Note: the PDK is modified. The flow below ran on ASAP7 with modified .lib files, in which the cells' delays, pin capacitances and power were randomly rescaled. The results are therefore not those of the original ASAP7. The other PDK files (.lef, .gds, wire RC) are unchanged.

===== src/rtl/mmu_tlb.sv =====
// Fully associative TLB: combinational lookup with same-cycle write bypass,
// dedup/explicit/round-robin write targeting, flush, and a saturating miss counter.
module mmu_tlb #(
    parameter int unsigned PAGE_NUM_WIDTH = 20,
    parameter int unsigned ENTRIES        = 4,
    localparam int unsigned IDX_W         = $clog2(ENTRIES)
) (
    input  logic                      clk,
    input  logic                      clr,
    input  logic                      stall,
    input  logic                      mmu_en,
    input  logic                      mmu_update,
    input  logic                      tlb_we,
    input  logic                      tlb_idx_valid,
    input  logic [IDX_W-1:0]          tlb_idx,
    input  logic                      tlb_flush,
    input  logic [PAGE_NUM_WIDTH-1:0] vpage_in,
    input  logic [PAGE_NUM_WIDTH-1:0] ppage_in,
    input  logic [31:0]               vaddr_in,
    input  logic                      addr_valid,
    output logic [31:0]               paddr_o,
    output logic                      mmu_error_o,
    output logic [IDX_W-1:0]          hit_idx_o,
    output logic [15:0]               miss_cnt_o
);

    localparam int unsigned OFF_W = 32 - PAGE_NUM_WIDTH;

    typedef struct packed {
        logic [PAGE_NUM_WIDTH-1:0] vpage;
        logic [PAGE_NUM_WIDTH-1:0] ppage;
    } entry_t;

    entry_t                    entry_q [ENTRIES];
    logic [ENTRIES-1:0]        valid_q;
    logic [ENTRIES-1:0]        valid_d;
    logic [IDX_W-1:0]          rr_q;
    logic [IDX_W-1:0]          rr_d;
    logic                      en_q;
    logic [15:0]               miss_q;

    logic [PAGE_NUM_WIDTH-1:0] page_c;
    logic                      en_c;
    logic                      bypass_c;
    logic                      look_hit;
    logic [IDX_W-1:0]          look_idx;
    logic [PAGE_NUM_WIDTH-1:0] look_ppage;
    logic                      wr_match;
    logic [IDX_W-1:0]          wr_match_idx;
    logic [IDX_W-1:0]          wr_idx;
    logic                      count_miss;

    // Associative search: one port for the lookup page, one for the write page.
    always_comb begin
        page_c       = vaddr_in[31:OFF_W];
        look_hit     = 1'b0;
        look_idx     = '0;
        look_ppage   = '0;
        wr_match     = 1'b0;
        wr_match_idx = '0;
        for (int i = 0; i < int'(ENTRIES); i++) begin
            if (valid_q[i] && (entry_q[i].vpage == page_c)) begin
                look_hit   = 1'b1;
                look_idx   = IDX_W'(i);
                look_ppage = entry_q[i].ppage;
            end
            if (valid_q[i] && (entry_q[i].vpage == vpage_in)) begin
                wr_match     = 1'b1;
                wr_match_idx = IDX_W'(i);
            end
        end
    end

    // Write target and replacement pointer; a flush empties the table first,
    // so an existing match is meaningless in that cycle.
    always_comb begin
        wr_idx = rr_q;
        rr_d   = rr_q;
        if (tlb_flush) begin
            wr_idx = tlb_idx_valid ? tlb_idx : '0;
            rr_d   = (tlb_we && !tlb_idx_valid) ? IDX_W'(1) : '0;
        end else if (wr_match) begin
            wr_idx = wr_match_idx;
        end else if (tlb_idx_valid) begin
            wr_idx = tlb_idx;
        end else if (tlb_we) begin
            rr_d = rr_q + IDX_W'(1);
        end
        valid_d = tlb_flush ? '0 : valid_q;
        if (tlb_we) begin
            valid_d[wr_idx] = 1'b1;
        end
    end

    // Translation outputs; the in-flight write takes precedence over stored entries.
    always_comb begin
        en_c        = mmu_update ? mmu_en : en_q;
        bypass_c    = tlb_we && (vpage_in == page_c);
        paddr_o     = vaddr_in;
        mmu_error_o = 1'b0;
        hit_idx_o   = '0;
        if (en_c) begin
            if (bypass_c) begin
                paddr_o   = {ppage_in, vaddr_in[OFF_W-1:0]};
                hit_idx_o = wr_idx;
            end else if (look_hit) begin
                paddr_o   = {look_ppage, vaddr_in[OFF_W-1:0]};
                hit_idx_o = look_idx;
            end else begin
                mmu_error_o = 1'b1;
            end
        end
        count_miss = addr_valid && mmu_error_o;
    end

    always_ff @(posedge clk) begin
        if (!clr) begin
            en_q    <= 1'b0;
            valid_q <= '0;
            rr_q    <= '0;
            miss_q  <= '0;
        end else if (!stall) begin
            if (mmu_update) begin
                en_q <= mmu_en;
            end
            valid_q <= valid_d;
            rr_q    <= rr_d;
            miss_q  <= (count_miss && (miss_q != 16'hFFFF)) ? miss_q + 16'd1 : miss_q;
        end
    end

    // Page fields carry no reset; validity alone gates their use.
    always_ff @(posedge clk) begin
        if (tlb_we && !stall) begin
            entry_q[wr_idx] <= '{vpage: vpage_in, ppage: ppage_in};
        end
    end

    assign miss_cnt_o = miss_q;

endmodule


===== config.mk =====
export PLATFORM = asap7
export DESIGN_NAME = mmu_tlb
export DESIGN_NICKNAME = d
export VERILOG_FILES = /design/src/rtl/mmu_tlb.sv
export SDC_FILE = /design/constraint.sdc
export NUM_CORES = 1
export LEC_CHECK = 0
export BC_NLDM_LIB_FILES = /design/modified/asap7sc7p5t_AO_RVT_FF_nldm_211120.lib /design/modified/asap7sc7p5t_INVBUF_RVT_FF_nldm_220122.lib /design/modified/asap7sc7p5t_OA_RVT_FF_nldm_211120.lib /design/modified/asap7sc7p5t_SIMPLE_RVT_FF_nldm_211120.lib /design/modified/asap7sc7p5t_SEQ_RVT_FF_nldm_220123.lib
export BUFFER_PORTS_ARGS = -buffer_cell BUFx2_ASAP7_75t_R
export CAP_MARGIN = 20
export CORE_MARGIN = 3
export CORE_UTILIZATION = 55
export CORNER = BC
export CTS_CLUSTER_DIAMETER = 40
export DETAILED_ROUTE_END_ITERATION = 7
export GPL_ROUTABILITY_DRIVEN = 0
export PLACE_DENSITY_LB_ADDON = 0.2
export SYNTH_ARGS = -nofsm -noshare
export SYNTH_HDL_FRONTEND = slang
export SYNTH_SLANG_ARGS = --single-unit

===== constraint.sdc =====
# times in ps, capacitances in fF
create_clock -name clk -period 573 [get_ports clk]
set_input_delay 85.95 -clock clk [delete_from_list [all_inputs] [get_ports clk]]
set_output_delay 85.95 -clock clk [all_outputs]
set_load 10 [all_outputs]

===== asap7_excerpts/config.mk =====
# Excerpt of asap7/config.mk
# A value set with ?= is a default, which the design's own settings replace.
export DONT_USE_CELLS          = *x1p*_ASAP7* *xp*_ASAP7*
export DONT_USE_CELLS          += SDF* ICG*
export PLACE_DENSITY ?= 0.60
export MIN_ROUTING_LAYER       ?= M2
export MIN_CLK_ROUTING_LAYER   ?= M4
export MAX_ROUTING_LAYER       ?= M7

===== asap7_excerpts/tech.lef =====
# Excerpt of asap7/lef/asap7_tech_1x_201209.lef
LAYER M1
  TYPE ROUTING ;
  DIRECTION VERTICAL ;
  PITCH 0.036 ;
  WIDTH 0.018 ;
END M1
LAYER M2
  TYPE ROUTING ;
  DIRECTION HORIZONTAL ;
  WIDTH 0.018 ;
  PITCH 0.045 0.036 ;
END M2
LAYER M3
  TYPE ROUTING ;
  DIRECTION VERTICAL ;
  PITCH 0.036 ;
  WIDTH 0.018 ;
END M3
LAYER M4
  TYPE ROUTING ;
  DIRECTION HORIZONTAL ;
  PITCH 0.048 ;
  WIDTH 0.024 ;
END M4
LAYER M5
  TYPE ROUTING ;
  DIRECTION VERTICAL ;
  PITCH 0.048 ;
  WIDTH 0.024 ;
END M5
LAYER M6
  TYPE ROUTING ;
  DIRECTION HORIZONTAL ;
  PITCH 0.064 ;
  WIDTH 0.032 ;
END M6
LAYER M7
  TYPE ROUTING ;
  DIRECTION VERTICAL ;
  PITCH 0.064 ;
  WIDTH 0.032 ;
  TYPE ROUTING ;
  DIRECTION VERTICAL ;
END M7
# Excerpt of asap7/lef/asap7sc7p5t_28_R_1x_220121a.lef
SITE asap7sc7p5t
  CLASS CORE ;
  SIZE 0.054 BY 0.270 ;
END asap7sc7p5t

===== asap7_excerpts/setRC.tcl =====
# Excerpt of asap7/setRC.tcl
# Resistance in kohm and capacitance in fF, per um of wire. Final timing uses extracted values instead.
set_layer_rc -layer M2 -resistance 4.62311E-02 -capacitance 1.84542E-01
set_layer_rc -layer M3 -resistance 3.63251E-02 -capacitance 1.53955E-01
set_layer_rc -layer M4 -resistance 2.03083E-02 -capacitance 1.89434E-01
set_layer_rc -layer M5 -resistance 1.93005E-02 -capacitance 1.71593E-01
set_layer_rc -layer M6 -resistance 1.18619E-02 -capacitance 1.76146E-01
set_layer_rc -layer M7 -resistance 1.25311E-02 -capacitance 1.47030E-01
set_wire_rc -signal -resistance 3.23151E-02 -capacitance 1.73323E-01
set_wire_rc -clock -resistance 5.13971E-02 -capacitance 1.44549E-01

===== asap7_excerpts/modified/cells.lib =====
/* Modified .lib (not the original ASAP7 values) */
/* Excerpt of the modified library that the flow read. Cells: for some kinds of gate, the type with
   the most total area after synthesis (run 1). Some cells of the worst setup path after layout (run
   1) are included. Some of that path's arcs have their delay table, with only the index points near
   the path's slews and loads. The other tables are samples, cut to their first index points. Units
   and nominal conditions, the same in each file, are given once. Other cells, attributes and tables
   are omitted. */
/* /design/modified/asap7sc7p5t_AO_RVT_FF_nldm_211120.lib (modified) */
library (asap7sc7p5t_AO_RVT_FF_nldm_211120) {
  delay_model : table_lookup;
  capacitive_load_unit (1,ff);
  leakage_power_unit : "1pW";
  time_unit : "1ps";
  voltage_unit : "1V";
  nom_voltage : 0.77;
  lu_table_template (delay_template_7x7_x1) {
    variable_1 : input_net_transition;
    variable_2 : total_output_net_capacitance;
  }
  power_lut_template (power_template_7x7_x1) {
    variable_1 : input_transition_time;
    variable_2 : total_output_net_capacitance;
  }
  cell (AO21x2_ASAP7_75t_R) {
    area : 0.10206;
    pin (Y) {
      direction : output;
      function : "(A1 * A2) + (B)";
      timing () {
        related_pin : "A2";
        timing_sense : positive_unate;
        timing_type : combinational;
        cell_fall (delay_template_7x7_x1) {
          index_1 ("10, 20, 40");
          index_2 ("1.44, 2.88, 5.76");
          values ( \
            "29.8011, 33.8808, 40.6803", \
            "34.8274, 38.8521, 45.6134", \
            "42.6725, 46.8745, 53.7986" \
          );
        }
      }
    }
    pin (A1) {
      direction : input;
      capacitance : 0.749758;
    }
    pin (A2) {
      direction : input;
      capacitance : 0.769025;
    }
    pin (B) {
      direction : input;
      capacitance : 0.769331;
    }
  }
  cell (AO31x2_ASAP7_75t_R) {
    area : 0.23328;
    leakage_power () {
      value : 69.4492;
    }
    pin (Y) {
      direction : output;
      function : "(A1 * A2 * A3) + (B)";
      internal_power () {
        related_pin : "B";
        when : "(!A1 * !A2 * !A3)";
        rise_power (power_template_7x7_x1) {
          index_1 ("5, 10, 20");
          index_2 ("1.44, 2.88, 5.76");
          values ( \
            "0.325129, 0.34496, 0.365813", \
            "0.30331, 0.319941, 0.340936", \
            "0.287381, 0.297413, 0.307985" \
          );
        }
      }
    }
    pin (A1) {
      direction : input;
      capacitance : 1.4963;
    }
    pin (A2) {
      direction : input;
      capacitance : 1.40078;
    }
    pin (A3) {
      direction : input;
      capacitance : 1.3886;
    }
    pin (B) {
      direction : input;
      capacitance : 1.20512;
    }
  }
}
/* /design/modified/asap7sc7p5t_INVBUF_RVT_FF_nldm_220122.lib (modified) */
library (asap7sc7p5t_INVBUF_RVT_FF_nldm_211120) {
  lu_table_template (delay_template_7x7_x1) {
    variable_1 : input_net_transition;
    variable_2 : total_output_net_capacitance;
  }
  cell (BUFx2_ASAP7_75t_R) {
    area : 0.0729;
    leakage_power () {
      value : 46.0987;
    }
    pin (Y) {
      direction : output;
      function : "A";
    }
    pin (A) {
      direction : input;
      capacitance : 0.588583;
    }
  }
  cell (BUFx6f_ASAP7_75t_R) {
    area : 0.1458;
    pin (Y) {
      direction : output;
      function : "A";
      timing () {
        related_pin : "A";
        timing_sense : positive_unate;
        timing_type : combinational;
        cell_fall (delay_template_7x7_x1) {
          index_1 ("10, 20, 40");
          index_2 ("2.88, 5.76, 11.52, 23.04");
          values ( \
            "14.8353, 16.6324, 19.697, 25.0828", \
            "18.2491, 20.074, 23.0825, 28.4653", \
            "23.1487, 25.0749, 28.2229, 33.7218" \
          );
        }
      }
    }
    pin (A) {
      direction : input;
      capacitance : 1.35982;
    }
  }
  cell (INVx1_ASAP7_75t_R) {
    area : 0.04374;
    leakage_power () {
      value : 21.5267;
    }
    pin (Y) {
      direction : output;
      function : "!A";
      timing () {
        related_pin : "A";
        timing_sense : negative_unate;
        timing_type : combinational;
        cell_rise (delay_template_7x7_x1) {
          index_1 ("5, 10");
          index_2 ("0.72, 1.44, 2.88");
          values ( \
            "7.82505, 10.8004, 16.6267", \
            "10.0519, 13.3341, 19.1341" \
          );
        }
      }
    }
    pin (A) {
      direction : input;
      capacitance : 0.731576;
    }
  }
}
/* /design/modified/asap7sc7p5t_OA_RVT_FF_nldm_211120.lib (modified) */
library (asap7sc7p5t_OA_RVT_FF_nldm_211120) {
  lu_table_template (delay_template_7x7_x1) {
    variable_1 : input_net_transition;
    variable_2 : total_output_net_capacitance;
  }
  cell (OA21x2_ASAP7_75t_R) {
    area : 0.10206;
    leakage_power () {
      value : 80.5072;
    }
    pin (Y) {
      direction : output;
      function : "(A1 * B) + (A2 * B)";
      timing () {
        related_pin : "A1";
        timing_sense : positive_unate;
        timing_type : combinational;
        cell_rise (delay_template_7x7_x1) {
          index_1 ("5, 10, 20");
          index_2 ("1.44, 2.88, 5.76");
          values ( \
            "17.3581, 20.1666, 24.9774", \
            "18.9801, 21.7892, 26.5962", \
            "22.0898, 24.87, 29.6672" \
          );
        }
      }
    }
    pin (A1) {
      direction : input;
      capacitance : 0.840966;
    }
    pin (A2) {
      direction : input;
      capacitance : 0.881946;
    }
    pin (B) {
      direction : input;
      capacitance : 0.865397;
    }
  }
}
/* /design/modified/asap7sc7p5t_SIMPLE_RVT_FF_nldm_211120.lib (modified) */
library (asap7sc7p5t_SIMPLE_RVT_FF_nldm_250407) {
  lu_table_template (delay_template_7x7) {
    variable_1 : input_net_transition;
    variable_2 : total_output_net_capacitance;
  }
  power_lut_template (power_template_7x7) {
    variable_1 : input_transition_time;
    variable_2 : total_output_net_capacitance;
  }
  cell (AND4x1_ASAP7_75t_R) {
    area : 0.10206;
    cell_leakage_power : 25.5566;
    leakage_power () {
      value : 25.5566;
    }
    pin (Y) {
      direction : output;
      function : "(A * B * C * D)";
      timing () {
        related_pin : "B";
        timing_sense : positive_unate;
        timing_type : combinational;
        cell_fall (delay_template_7x7) {
          index_1 ("10, 20, 40");
          index_2 ("1.44, 2.88");
          values ( \
            "27.1389, 33.677", \
            "32.2972, 38.9025", \
            "39.2579, 45.992" \
          );
        }
      }
      internal_power () {
        related_pin : "D";
        rise_power (power_template_7x7) {
          index_1 ("5, 10");
          index_2 ("0.72, 1.44");
          values ( \
            "0.526827, 0.536807", \
            "0.513287, 0.523076" \
          );
        }
      }
    }
    pin (A) {
      direction : input;
      capacitance : 0.611559;
    }
    pin (B) {
      direction : input;
      capacitance : 0.570889;
    }
    pin (C) {
      direction : input;
      capacitance : 0.569263;
    }
    pin (D) {
      direction : input;
      capacitance : 0.585952;
    }
  }
  cell (NAND2x1_ASAP7_75t_R) {
    area : 0.08748;
    cell_leakage_power : 49.6555;
    leakage_power () {
      value : 49.6555;
    }
    pin (Y) {
      direction : output;
      function : "(!A) + (!B)";
    }
    pin (A) {
      direction : input;
      capacitance : 1.01424;
    }
    pin (B) {
      direction : input;
      capacitance : 1.01572;
    }
  }
  cell (NAND3x1_ASAP7_75t_R) {
    area : 0.16038;
    pin (Y) {
      direction : output;
      function : "(!A) + (!B) + (!C)";
      timing () {
        related_pin : "C";
        timing_sense : negative_unate;
        timing_type : combinational;
        cell_fall (delay_template_7x7) {
          index_1 ("20, 40, 80");
          index_2 ("1.44, 2.88");
          values ( \
            "15.5756, 20.2978", \
            "17.6806, 22.9277", \
            "19.5729, 26.0393" \
          );
        }
      }
    }
    pin (A) {
      direction : input;
      capacitance : 1.33544;
    }
    pin (B) {
      direction : input;
      capacitance : 1.29904;
    }
    pin (C) {
      direction : input;
      capacitance : 1.25341;
    }
  }
  cell (NOR2x1_ASAP7_75t_R) {
    area : 0.08748;
    cell_leakage_power : 33.9459;
    leakage_power () {
      value : 33.9459;
    }
    pin (Y) {
      direction : output;
      function : "(!A * !B)";
      timing () {
        related_pin : "A";
        timing_sense : negative_unate;
        timing_type : combinational;
        cell_rise (delay_template_7x7) {
          index_1 ("5, 10, 20");
          index_2 ("0.72, 1.44, 2.88");
          values ( \
            "7.20765, 9.21438, 13.1393", \
            "8.5023, 10.5731, 14.5176", \
            "10.1702, 12.6392, 17.0222" \
          );
        }
      }
    }
    pin (A) {
      direction : input;
      capacitance : 1.1657;
    }
    pin (B) {
      direction : input;
      capacitance : 1.18148;
    }
  }
  cell (OR3x1_ASAP7_75t_R) {
    area : 0.08748;
    cell_leakage_power : 61.1576;
    leakage_power () {
      value : 61.1576;
    }
    pin (Y) {
      direction : output;
      function : "(A) + (B) + (C)";
      timing () {
        related_pin : "A";
        timing_sense : positive_unate;
        timing_type : combinational;
        cell_rise (delay_template_7x7) {
          index_1 ("5, 10, 20");
          index_2 ("0.72, 1.44, 2.88");
          values ( \
            "11.5832, 13.9967, 18.5203", \
            "13.215, 15.6315, 20.1638", \
            "15.4438, 17.8951, 22.4895" \
          );
        }
      }
    }
    pin (A) {
      direction : input;
      capacitance : 0.653695;
    }
    pin (B) {
      direction : input;
      capacitance : 0.613187;
    }
    pin (C) {
      direction : input;
      capacitance : 0.646268;
    }
  }
  cell (XNOR2x2_ASAP7_75t_R) {
    area : 0.16038;
    cell_leakage_power : 80.2698;
    leakage_power () {
      value : 80.2698;
    }
    pin (Y) {
      direction : output;
      function : "(A * B) + (!A * !B)";
    }
    pin (A) {
      direction : input;
      capacitance : 1.36362;
    }
    pin (B) {
      direction : input;
      capacitance : 1.27807;
    }
  }
  cell (XOR2x2_ASAP7_75t_R) {
    area : 0.16038;
    pin (Y) {
      direction : output;
      function : "(A * !B) + (!A * B)";
      timing () {
        related_pin : "A";
        timing_sense : non_unate;
        timing_type : combinational;
        cell_rise (delay_template_7x7) {
          index_1 ("20, 40");
          index_2 ("1.44, 2.88");
          values ( \
            "54.2828, 59.4702", \
            "61.8355, 66.982" \
          );
        }
      }
    }
    pin (A) {
      direction : input;
      capacitance : 1.25474;
    }
    pin (B) {
      direction : input;
      capacitance : 1.36299;
    }
  }
}
/* /design/modified/asap7sc7p5t_SEQ_RVT_FF_nldm_220123.lib (modified) */
library (asap7sc7p5t_SEQ_RVT_FF_nldm_220123) {
  lu_table_template (delay_template_7x7) {
    variable_1 : input_net_transition;
    variable_2 : total_output_net_capacitance;
  }
  power_lut_template (passive_power_template_7x1) {
    variable_1 : input_transition_time;
  }
  cell (DFFHQNx1_ASAP7_75t_R) {
    area : 0.2916;
    leakage_power () {
      value : 117.544;
    }
    pin (QN) {
      direction : output;
      function : "IQN";
      timing () {
        related_pin : "CLK";
        timing_sense : non_unate;
        timing_type : rising_edge;
        cell_rise (delay_template_7x7) {
          index_1 ("10, 20, 40");
          index_2 ("1.44, 2.88, 5.76, 11.52");
          values ( \
            "51.7499, 59.0567, 71.3005, 92.7021", \
            "55.2415, 62.5387, 74.757, 96.1394", \
            "60.2154, 67.5101, 79.7269, 101.109" \
          );
        }
      }
    }
    pin (CLK) {
      direction : input;
      capacitance : 0.53245;
      internal_power () {
        when : "(!D * !QN)";
        fall_power (passive_power_template_7x1) {
          index_1 ("5, 10");
          values ( \
            "1.47447, 1.46257" \
          );
        }
      }
    }
    pin (D) {
      direction : input;
      capacitance : 0.633777;
    }
    ff (IQN,IQNN) {
      clocked_on : "CLK";
      next_state : "!D";
    }
  }
}

Results with the modified .lib:
Word-level counts from Yosys, hierarchy flattened
Memories as Yosys holds them, arrays and structs flattened.
Index checks and enable logic that the tools add are counted.
{"block": "word_totals", "regBits": 23, "mem_bits_rw": 160, "inputBits": 83, "output_inout_bits": 51, "n_memories": 1}
{"name": "entry_q", "words": 4, "word_bits": 40, "read_ports": 4, "rd_ports_with_merged_regs": 0, "write_ports": 1, "line_no": "34", "source": "entry_t entry_q [ENTRIES];"}
{"block": "op_classes", "add_sub_neg": 2, "n_reduce_logical": 19, "bitwise_logic": 2, "eq_ne": 12, "n_mux": 43, "n_lt_le_gt_ge": 2}
{"operator": "equality test 20 bit", "n": 9}
{"operator": "2-to-1 mux 32 bit", "n": 3}
{"operator": "2-to-1 mux 20 bit", "n": 4}
{"operator": "2-to-1 mux 2 bit", "n": 15}
{"operator": "2-to-1 mux 1 bit", "n": 18}
{"operator": "adder 16 x 1 -> 16 bit (second input constant)", "n": 1}
{"operator": "!= test 16 bit (second input constant)", "n": 1}
{"operator": "logical AND 1 bit", "n": 14}
{"operator": "2-to-1 mux 4 bit", "n": 2}
{"operator": "OR 4 bit", "n": 1}
{"operator": "AND reduction 4 bit", "n": 1}
{"operator": "less-than comparator 2 x 3 -> 1 bit (second input constant)", "n": 1}
{"operator": "adder 2 x 1 -> 2 bit (second input constant)", "n": 1}
{"operator": "demux 1 bit (select 2 bit)", "n": 1}
{"operator": "greater-or-equal comparator 2 x 1 -> 1 bit (second input constant)", "n": 1}
{"operator": "zero test 1 bit", "n": 2}
{"operator": "!= test 2 x 1 -> 1 bit (second input constant)", "n": 1}
{"operator": "!= test 2 bit (second input constant)", "n": 1}
{"operator": "AND reduction 2 bit", "n": 1}
{"operator": "nonzero test 2 bit", "n": 1}
{"operator": "inverter 1 bit", "n": 1}

Depth between registers and ports, before layout
Gate-level depths: netlist (run 1).
An unclocked memory read counts as a cell.
{"block": "logic_depth", "word_depth": 15, "depth_mapped": 13, "depth_no_buf": 8}

Least setup slack after synthesis (run 1)
Ideal clock, no wire load.
{"block": "synth_timing", "path_kind": "input -> output", "from": "in vaddr_in[31]", "to": "out paddr_o[23]", "stages": 12, "setup_slack_ps": -36.6, "path_buffers": 4, "arrival_ps": 523.7, "path_cell_list": "BUFx2 -> XNOR2x2 -> OR5x1 -> OR4x1 -> OR3x1 -> BUFx3 -> AND4x1 -> BUFx3 -> AO21x1 -> BUFx3 -> AO22x1 -> AO21x1"}
{"block": "synth_between", "elab_chain_cells": 9, "word_cells_on_any_way": 21, "classes_between": "5 x eq/ne; 11 x mux; 5 x reduce/logical"}
{"item": "start: declaration", "line_no": "19", "source": "input logic [31:0] vaddr_in,"}
{"item": "equality test 20 bit", "line_no": "62", "source": "if (valid_q[i] && (entry_q[i].vpage == page_c)) begin"}
{"item": "logical AND 1 bit", "line_no": "62"}
{"item": "2-to-1 mux 20 bit or 2-to-1 mux 1 bit (tied branches) (4 in series)", "line_no": "62"}
{"item": "2-to-1 mux 32 bit", "line_no": "106", "source": "end else if (look_hit) begin"}
{"item": "2-to-1 mux 32 bit *", "line_no": "103", "source": "if (bypass_c) begin"}
{"item": "2-to-1 mux 32 bit *", "line_no": "102", "source": "if (en_c) begin"}
{"item": "end: declaration", "line_no": "21", "source": "output logic [31:0] paddr_o,"}
Mark *: on every way between the ends. The rest lies on a longest branch, timed or not.

The excerpt's cells in the synthesized netlist (run 1)
{"lib_cell": "DFFHQNx1", "n": 183, "total_area_um2": 53.363}
{"lib_cell": "AO31x2", "n": 82, "total_area_um2": 19.129}
{"lib_cell": "AND4x1", "n": 124, "total_area_um2": 12.655}
{"lib_cell": "BUFx2", "n": 140, "total_area_um2": 10.206}
{"lib_cell": "OA21x2", "n": 90, "total_area_um2": 9.185}
{"lib_cell": "INVx1", "n": 176, "total_area_um2": 7.698}
{"lib_cell": "XNOR2x2", "n": 43, "total_area_um2": 6.896}
{"lib_cell": "XOR2x2", "n": 41, "total_area_um2": 6.576}
{"lib_cell": "NAND2x1", "n": 57, "total_area_um2": 4.986}
{"lib_cell": "OR3x1", "n": 36, "total_area_um2": 3.149}
{"lib_cell": "NOR2x1", "n": 29, "total_area_um2": 2.537}
{"lib_cell": "NAND3x1", "n": 8, "total_area_um2": 1.283}
{"lib_cell": "other types (29)", "n": 474, "total_area_um2": 53.975}
{"lib_cell": "total", "n": 1483, "total_area_um2": 191.640}

Slew, load and delay along the final worst setup path (run 1)
Extracted parasitics: loads include the wires, and delays are computed at the effective capacitance, not at the whole load.
{"block": "layout_path_start", "path_kind": "register -> output", "launch_clk_at_ps": 75.7}
{"lib_cell": "DFFHQNx1", "arc": "CLK->QN", "edge_in_out": "rise->rise", "input_wire_delay_ps": 0.0, "input_transition_ps": 16.3, "fanout": 2, "load_fF": 3.14, "cell_delay_ps": 62.2}
{"lib_cell": "XOR2x2", "arc": "A->Y", "edge_in_out": "rise->rise", "input_wire_delay_ps": 0.5, "input_transition_ps": 37.3, "fanout": 1, "load_fF": 0.62, "cell_delay_ps": 57.9}
{"lib_cell": "AND4x1", "arc": "B->Y", "edge_in_out": "rise->rise", "input_wire_delay_ps": 0.0, "input_transition_ps": 13.6, "fanout": 1, "load_fF": 0.73, "cell_delay_ps": 40.9}
{"lib_cell": "AND4x1", "arc": "A->Y", "edge_in_out": "rise->rise", "input_wire_delay_ps": 0.1, "input_transition_ps": 19.1, "fanout": 2, "load_fF": 3.33, "cell_delay_ps": 58.4}
{"lib_cell": "NAND3x1", "arc": "C->Y", "edge_in_out": "rise->fall", "input_wire_delay_ps": 0.8, "input_transition_ps": 49.7, "fanout": 2, "load_fF": 1.53, "cell_delay_ps": 18.4}
{"lib_cell": "AND4x1", "arc": "B->Y", "edge_in_out": "fall->fall", "input_wire_delay_ps": 0.1, "input_transition_ps": 27.9, "fanout": 2, "load_fF": 1.86, "cell_delay_ps": 36.9}
{"lib_cell": "AO21x2", "arc": "A2->Y", "edge_in_out": "fall->fall", "input_wire_delay_ps": 0.2, "input_transition_ps": 22.6, "fanout": 3, "load_fF": 5.05, "cell_delay_ps": 44.5}
{"lib_cell": "BUFx3", "arc": "A->Y", "edge_in_out": "fall->fall", "input_wire_delay_ps": 1.2, "input_transition_ps": 29.8, "fanout": 4, "load_fF": 4.44, "cell_delay_ps": 24.4}
{"lib_cell": "AO32x1", "arc": "B1->Y", "edge_in_out": "fall->fall", "input_wire_delay_ps": 0.7, "input_transition_ps": 13.4, "fanout": 1, "load_fF": 0.99, "cell_delay_ps": 39.1}
{"lib_cell": "AO21x2", "arc": "B->Y", "edge_in_out": "fall->fall", "input_wire_delay_ps": 0.1, "input_transition_ps": 18.2, "fanout": 1, "load_fF": 1.57, "cell_delay_ps": 35.2}
{"lib_cell": "BUFx6f", "arc": "A->Y", "edge_in_out": "fall->fall", "input_wire_delay_ps": 0.2, "input_transition_ps": 14.3, "fanout": 1, "load_fF": 10.34, "cell_delay_ps": 19.7}
{"block": "layout_path_end", "arrival_ps": 518.6, "t_required_ps": 487.0, "setup_slack_ps": -31.6}

Results with the modified .lib:
==> results.toml, run 1 <==
[grt]
grt_pass1_vias = 13757
grt_first_pass_wirelength_mm = 8.51
grt_max_degree = 42
grt_use_total = 0.113
gr-total-overflow = 0

[worst_setup_path]
worst-endpoint-arrival_ps = 519
worstSetupPathType = "reg -> out"
startpoint_type = "flip-flop"
required_ps = 487
r2r-end = "valid_q[1]"
r2r_slack_ps = 31
rr_worst_depth = 13
cp_max_fo = 4
crit_path_end_kind = "primary output"
endpoint = "paddr_o[26]"
crit_start = "entry_q[0][24]"
crit-reg2reg-launch = "entry_q[0][39]"

[drt]
wl_per_cell_um = 3.32
drt-initial-drc-count = 364
via_per_inst = 8.82
num_vias = 15782
wl_mm = 5.93
drc = 0
antenna_left = 0
firstDrtPassIters = 4

[floorplan]
dieArea_um2 = 608
core_um2 = 342
die_x_um = 24.7
ios = 134
floorplan.initialDensity = 0.560
rows = 68
fp.dieH_um = 24.7

[finish]
multi_input_area_um2 = 118
postLayoutCoreUtil = 0.643
layout_commonest_cell = "INVx1"
drive_gt1_frac = 0.449
nFillCells = 1768
antenna_cells = 0
layout_common_cells = "INVx1, DFFHQNx1, BUFx3, AND4x1"
syn_to_final_growth_pct = 14.9
register_area_um2 = 53.6
instances_no_fill = 1789
final_nets = 1723

[clocking]
cts.htree.levels = 4
cts_tree = "built"
cts_root_buf = "BUFx4"
cts_made_buffers = 17
clk_pin_slew_worst_paths_ps = 20
clock_latency_ps = 76
cts_max_path_buffers = 2
clock-sinks = 183
cts_hold_buf = 0

[status]
violations = "setup timing"
status = "finished, violations left"

[sta]
fin_crit_ps = 605
setup_viol = 20
relSlewSlack = 0.590
rsz0062_at_grt = "yes"
skew_ps = 5.87
fmax_mhz = 1650
hold_viol_final = 0
fin_hold_ws_ps = 27.5
drv_slew = 0
fin_ws_ps = -31.6
worstMarginPinSlew_ps = 131
post-route-period-util = 1.06

[pwr]
vdd_drop_max_uv = 4920
power_density_nw_per_um2 = 14000
p_leak_uw = 0.0849
power_uw = 3070

[synthesis]
synth.distinct_cells = 41
ys_seq_area_frac = 0.278
synthFlopType = "DFFHQNx1"
yosysWarnings = 1
syn-num-nets = 1566
synth_async_sr_flop_share = 0
synth-seq-cells = 183
syn_area_um2 = 192
avgSynthCellArea_um2 = 0.129
synth_cells = 1483

[place]
dp_cells = 1734
numPortBuffers = 109
dp_hpwl_mm = 4.52

[worst_hold_path]
min_path_type = "in -> reg"

[run]
drv_cap = 0
==> Yosys cell counts (9+ instances only) <==
library cell  count  share of area
AO21x1           97          0.044
OR2x2            25          0.011
AO22x1           18          0.012
OAI21x1          32          0.019
XOR2x1           10         0.0091
BUFx2           140          0.053
DFFHQNx1        183           0.28
AOI22x1          28          0.021
AND4x1          124          0.066
AO31x2           82           0.10
OAI22x1          18          0.014
INVx1           176          0.040
OR4x1            14         0.0075
OA22x2           19          0.014
OR5x1            11         0.0067
XOR2x2           41          0.034
NOR2x1           29          0.013
AND5x1           21          0.013
AND3x1           20         0.0091
OA211x2          21          0.013
NAND2x1          57          0.026
AND2x2           17         0.0078
AO221x1           9         0.0068
OA21x2           90          0.048
OR3x1            36          0.016
BUFx3            34          0.016
AOI21x1          47          0.029
XNOR2x2          43          0.036
==> what timing repair did <==
item,in CTS,in global routing
setup endpoints to repair,21,21
gates resized for setup,81,8
hold endpoints to repair,0,0
pin swaps,31,11
setup buffers,20,1
cloned,3,0
==> power breakdown <==
part	internal, uW	switching, uW
sequential	1380	151
combinational	681	348
clock	298	215
==> stage by stage <==
step	setup WS, ps	TNS [ps]	area [um2]
finish	-31.6	-477	220
global route	-40.9	-651	220
CTS	-27.8	-404	220
detailed placement	-10.7	-93.7	210
global placement	-7.33	-55.4	210
floorplan	0.141	0	192
==> critical path, cell delays in order, from the launching register on <==
cell	delay (ps)
DFFHQNx1	62
XOR2x2	58
AND4x1	41
AND4x1	58
NAND3x1	18
AND4x1	37
AO21x2	45
BUFx3	24
AO32x1	39
AO21x2	35
BUFx6f	20
==> registers in the layout, summed over array words and instances (netlist names) <==
register,count
en_q,1
entry_q,160
miss_cnt_o,16
rr_q,2
valid_q,4
==> logic make-up (layout without fill, tap and decap cells) <==
kind of cell / count (synthesis) / in the layout / share of synthesized area
AO/OA/AOI/OAI: 481 / 481 / 0.338
XOR/XNOR: 94 / 94 / 0.0794
flip-flops: 183 / 183 / 0.278
AND/OR/NAND/NOR: 371 / 371 / 0.193
buffers and inverters: 354 / 524 / 0.111
==> area by class of cell <==
class                   count  area share
multi-input cells         946       0.536
flip-flops and latches    183       0.243
repair buffers            315       0.138
inverters                 177      0.0354
clock buffers              21      0.0199
well taps                 136      0.0180
clock inverters            11     0.00908
==> worst min-delay path by stage <==
stage	from	end	slack, ps	cells past startpoint
3_5_place_dp	miss_cnt_o[4]	miss_cnt_o[4]	59	1
3_3_place_gp	miss_cnt_o[11]	miss_cnt_o[11]	58	1
5_1_grt	ppage_in[8]	entry_q[1][8]	25	2
6_report	ppage_in[8]	entry_q[1][8]	28	2
2_1_floorplan	miss_cnt_o[4]	miss_cnt_o[4]	56	1
4_1_cts	ppage_in[17]	entry_q[3][17]	27	2
==> layer usage <==
layer / part of all wire / wire (um) / GRT usage / vias up
M1: - / - / - / 5579
M2: 0.33 / 1980 / 0.244 / 8573
M3: 0.48 / 2830 / 0.228 / 1427
M4: 0.15 / 892 / 0.0435 / 195
M5: 0.038 / 225 / 0.0300 / 8
M6: 0 / 0 / 0.000297 / 0
M7: 0 / 0 / 0 / -
Power figures use the tool's default switching activity.
==> inputs of run 2 (changes only) <==
- ABC_AREA: default -> 1
- CORE_UTILIZATION: 55 -> 56
Results with the modified .lib:
==> run 2 against run 1 <==
Net effect: the flow now finishes without violations; total power grew 17%; synthesized cell count rose by 63%; global-route usage is 0.59 points higher; via count rose by 31%; count of clock-buffer cells in the layout is 2 higher; maximum frequency is 6.1% higher.
==> results.toml, run 2 <==
[synthesis]
ys_top_cells_by_area = "NOR2x1, DFFHQNx1, NOR3x1"
syn-num-nets = 2504
synth-seq-cells = 183
synth_comb_area_leader = "simple AND/OR/NAND/NOR gates"
synthAdderAreaFrac = 0
yosysWarnings = 1
syn_area_um2 = 271
synth_area_leader_cell = "NOR2x1"
yosys.area_share.simple = 0.604
yosysTopAreaCellShare = 0.316
synth_compound_area_frac = 0.0754
synthFlopType = "DFFHQNx1"
synth_cells = 2421
ys_seq_area_frac = 0.197
avgSynthCellArea_um2 = 0.112
synth_xor_area_frac = 0.0206
yosys-top-cells-count = "NOR2x1, NOR3x1, INVx1, NAND2x1, DFFHQNx1"
synth_async_sr_flop_share = 0
synth.distinct_cells = 38
yosysMostFrequentCell = "NOR2x1"

[sta]
fin_crit_ps = 570
fmax_mhz = 1750
setup_viol = 0
fin_ws_ps = 3.00
post-route-period-util = 0.995
skew_ps = 8.05
drv_slew = 0
fin_tns_setup_ps = 0
rsz0062_at_grt = "no"
worstMarginPinSlew_ps = 245
hold_viol_final = 0
relSlewSlack = 0.234

[finish]
layout_commonest_cell = "NOR2x1"
antenna_cells = 0
layout_common_cells = "NOR2x1, NOR3x1, NAND2x1, INVx1, DFFHQNx1"
syn_to_final_growth_pct = 4.83
drive_gt1_frac = 0.162
register_area_um2 = 53.4
nFillCells = 2614
final_nets = 2539
multi_input_area_um2 = 190
largest_reg_flops = 160
regMostFlops = "entry_q"

[floorplan]
dieArea_um2 = 784
die_x_um = 28.0
core_um2 = 475
fp.dieH_um = 28.0
ios = 134
rows = 80
floorplan.initialDensity = 0.571

[drt]
drc = 0
antenna_left = 0
wl_mm = 7.97
via_per_inst = 7.84
wl_per_cell_um = 3.03
num_vias = 20597
firstDrtPassIters = 6
drt-initial-drc-count = 345

[clocking]
cts_hold_buf = 0
cts_max_path_buffers = 2
clock-sinks = 183
clock_latency_ps = 73
cts_setup_buffers = 0
cts_tree = "built"
cts_made_buffers = 17
cts_root_buf = "BUFx8"
cts.htree.levels = 4
clk_pin_slew_worst_paths_ps = 12

[grt]
grt_pass1_vias = 18168
grt_first_pass_wirelength_mm = 11.4
gr-total-overflow = 0
grt_use_total = 0.119
grt_max_degree = 81

[status]
status = "finished, final reports clean"

[worst_setup_path]
r2r_slack_ps = 56
cp_max_fo = 11
worst-endpoint-arrival_ps = 484
required_ps = 487
crit_path_end_kind = "primary output"
rr_worst_depth = 15
startpoint_type = "flip-flop"
worstSetupPathType = "reg -> out"

[pwr]
p_leak_uw = 0.118
power_density_nw_per_um2 = 12600
power_uw = 3590
vdd_drop_max_uv = 7460

[place]
dp_slack_ps = 42.9
numPortBuffers = 109
dp_hpwl_mm = 6.18

[run]
drv_cap = 0

[worst_hold_path]
min_path_type = "in -> reg"
holdPathStages = 2
==> run 2: worst paths after layout <==
| check | start | end |
|---|---|---|
| worst max register to register | entry_q[2][39] | entry_q[1][31] |
| worst min register to register | entry_q[0][10] | entry_q[0][10] |
| worst min-delay path | stall | en_q |
| worst max-delay path | entry_q[1][35] | paddr_o[20] |
==> run 2: layout make-up <==
| type | instances | area share |
|---|---|---|
| Clock buffer | 23 | 0.0234 |
| Timing Repair Buffer | 182 | 0.0553 |
| Tap cell | 160 | 0.0164 |
| Clock inverter | 8 | 0.00508 |
| Inverter | 246 | 0.0431 |
| Multi-Input combinational cell | 1826 | 0.669 |
| Sequential cell | 183 | 0.188 |
==> run 2: logic make-up after synthesis <==
logic type | count (synthesis)
flops | 183
compound gates | 178
simple gates | 1614
xor+xnor | 34
buf+inv | 412
==> run 2: what timing repair did <==
| action | CTS | global route |
|---|---|---|
| resized for setup | 2 | 17 |
| pin swaps | 0 | 1 |
| setup endpoints to repair | 7 | 16 |
==> run 2: where the power goes <==
group | internal (uW) | switching [uW] | total, uW | leakage, uW
logic | 660 | 684 | 1340 | 0.0927
registers | 1400 | 173 | 1570 | 0.0213
clock network | 438 | 235 | 674 | 0.00395
total | 2500 | 1090 | 3590 | 0.118
==> run 2: layer usage <==
metal	routed length, um	part of all wire	global-route usage
M7	0	0	0
M6	6	0.00075	0.000456
M5	320	0.040	0.0344
M4	1230	0.15	0.0502
M3	3690	0.46	0.231
M2	2720	0.34	0.262
==> run 2: worst max-delay path, cell delays in order (launching register included) <==
cell      delay, ps
DFFHQNx1         78
INVx2            48
NOR2x1           25
OR4x1            33
OR3x1            27
NOR3x1           31
NOR2x2           21
NAND2x2          20
BUFx3            32
NAND2x1          19
NOR2x1           13
NOR2x1           12
OAI21x1          11
BUFx2            32
==> run 2: metrics by stage <==
step	utilization	area (um2)	hold slack, ps	cells
2_1_floorplan	-	271	60.4	2421
3_3_place_gp	0.581	276	62.8	2597
3_5_place_dp	0.581	276	63.6	2597
4_1_cts	0.598	284	28.6	2628
5_1_grt	0.599	284	31.0	2628
6_report	0.599	284	35.3	2628
==> inputs of run 3 (changes only) <==
- CORE_UTILIZATION: 56 -> 63
- PLACE_DENSITY: default -> 0.84
- PLACE_DENSITY_LB_ADDON: 0.2 -> default
- SETUP_SLACK_MARGIN: default -> 15.0
- clock period: 573 -> 640 ps (I/O delays scaled with it)
Results with the modified .lib:
==> run 3 against run 2 <==
Net effect: count of clock-buffer cells in the layout down 5; register-to-register slack improved by 37 ps; clock power fell by 33%; critical path depth stayed put; cell count down 1.1%; via count increased by 0.54%; global-route usage up 0.79 points; wire length down 3.7%; critical path type unchanged; critical endpoint is now paddr_o[25].
==> results.toml, run 3 (synthesized netlist as in run 2, its figures left out) <==
[status]
status = "finished, final reports clean"

[floorplan]
core_um2 = 419
dieArea_um2 = 716
floorplan.initialDensity = 0.648
fp.dieH_um = 26.8
ios = 134
rows = 75
die_x_um = 26.8

[worst_setup_path]
path_cells = "INVx1, NOR2x1, OR4x1, NOR2x1, NAND2x1, NOR3x1, NOR2x2, NAND2x2, BUFx3, OAI21x1, NOR2x1, OAI21x1, BUFx2"
cp_top_family = "simple AND/OR/NAND/NOR gates"
worstSetupPathType = "reg -> out"
crit_top_cell = "NOR2x1"
startpoint_type = "flip-flop"
cp_max_fo = 9
max_stage_delay_ps = 67
crit_path_end_kind = "primary output"
crit_slowest_cell = "DFFHQNx1"
path_buf_inv = 3
rr_worst_depth = 15
worst-endpoint-arrival_ps = 513
crit-reg2reg-launch = "entry_q[2][39]"
r2r-end = "entry_q[1][29]"
r2r_slack_ps = 92
required_ps = 544

[clocking]
cts_hold_buf = 0
cts_tree = "built"
cts.htree.levels = 4
cts_max_path_buffers = 2
cts_setup_buffers = 0
clock-sinks = 183
cts_root_buf = "BUFx4"
clock_latency_ps = 80
cts_resized = 0
cts_made_buffers = 17
clk_pin_slew_worst_paths_ps = 16

[finish]
nFillCells = 2103
layout_commonest_cell = "NOR2x1"
drive_gt1_frac = 0.148
largest_reg_flops = 160
antenna_cells = 0
layout_common_cells = "NOR2x1, NOR3x1, INVx1, NAND2x1, DFFHQNx1"
final_nets = 2518
syn_to_final_growth_pct = 3.27
regMostFlops = "entry_q"
instances_no_fill = 2598

[sta]
skew_ps = 5.86
fmax_mhz = 1640
hold_viol_final = 0
setup_viol = 0
fin_crit_ps = 609
post-route-period-util = 0.951
drv_slew = 0
worstMarginPinSlew_ps = 299
rsz0062_at_grt = "no"
fin_tns_setup_ps = 0
relSlewSlack = 0.0662

[drt]
wl_mm = 7.67
wl_per_cell_um = 2.95
num_vias = 20708
antenna_left = 0
drt-initial-drc-count = 388
via_per_inst = 7.97
drc = 0
firstDrtPassIters = 4

[grt]
gr-total-overflow = 0
grt_max_degree = 74
grt_first_pass_wirelength_mm = 11.0
grt_use_total = 0.127
grt_pass1_vias = 18493

[place]
dp_hpwl_mm = 5.87
numPortBuffers = 109
dp_cells = 2566

[pwr]
power_density_nw_per_um2 = 10900
p_leak_uw = 0.115
vdd_drop_max_uv = 4790

[worst_hold_path]
min_path_type = "in -> reg"
holdPathStages = 2
hp-start = "stall"
hold_path_end = "en_q"

[run]
drv_cap = 0
[run 3: metrics by stage]
stage | worst slack (ps) | hold slack [ps] | instance area (um2) | power [uW] | util
2_1_floorplan | 133 | 60.4 | 271 | 2500 | -
3_3_place_gp | 75.9 | 62.9 | 274 | 2590 | 0.653
3_5_place_dp | 70.5 | 62.5 | 274 | 2600 | 0.653
4_1_cts | 24.7 | 30.2 | 280 | 3020 | 0.669
5_1_grt | 15.1 | 29.1 | 280 | 3090 | 0.669
6_report | 31.2 | 34.4 | 280 | 3050 | 0.669
[run 3: power by group]
group | total (uW) | switching (uW) | internal (uW)
Sequential | 1400 | 149 | 1250
Combinational | 1200 | 612 | 585
Clock | 450 | 207 | 243
Total | 3050 | 968 | 2080
[run 3: worst max path at each step]
stage / slack (ps) / start / depth (start not counted) / to
3_5_place_dp: 71 / vaddr_in[21] / 13 / paddr_o[25]
6_report: 31 / entry_q[1][38] / 13 / paddr_o[25]
5_1_grt: 15 / entry_q[1][38] / 15 / paddr_o[21]
2_1_floorplan: 133 / vaddr_in[13] / 13 / mmu_error_o
4_1_cts: 25 / entry_q[1][39] / 13 / paddr_o[25]
3_3_place_gp: 76 / vaddr_in[21] / 13 / paddr_o[13]
[run 3: final cells by class]
class	instances	area, um2	area share
Clock buffer	18	3.81	0.0136
Clock inverter	14	2.65	0.00947
Inverter	246	12.1	0.0431
Multi-Input combinational cell	1826	190	0.679
Sequential cell	183	53.4	0.190
Tap cell	150	4.37	0.0156
Timing Repair Buffer	161	13.7	0.0488
[run 3: worst reg2reg max path, delay by kind of cell (launching register included)]
family,cells,stage delay [ps]
simple gates,12,347
flops,1,74
compound gates,1,31
buf+inv,2,82
[run 3: metal layers]
metal / wire length (um) / global-route usage
M5: 510 / 0.0518
M2: 2270 / 0.260
M7: 5 / 0.000788
M3: 3510 / 0.245
M6: 17 / 0.000425
M4: 1360 / 0.0614
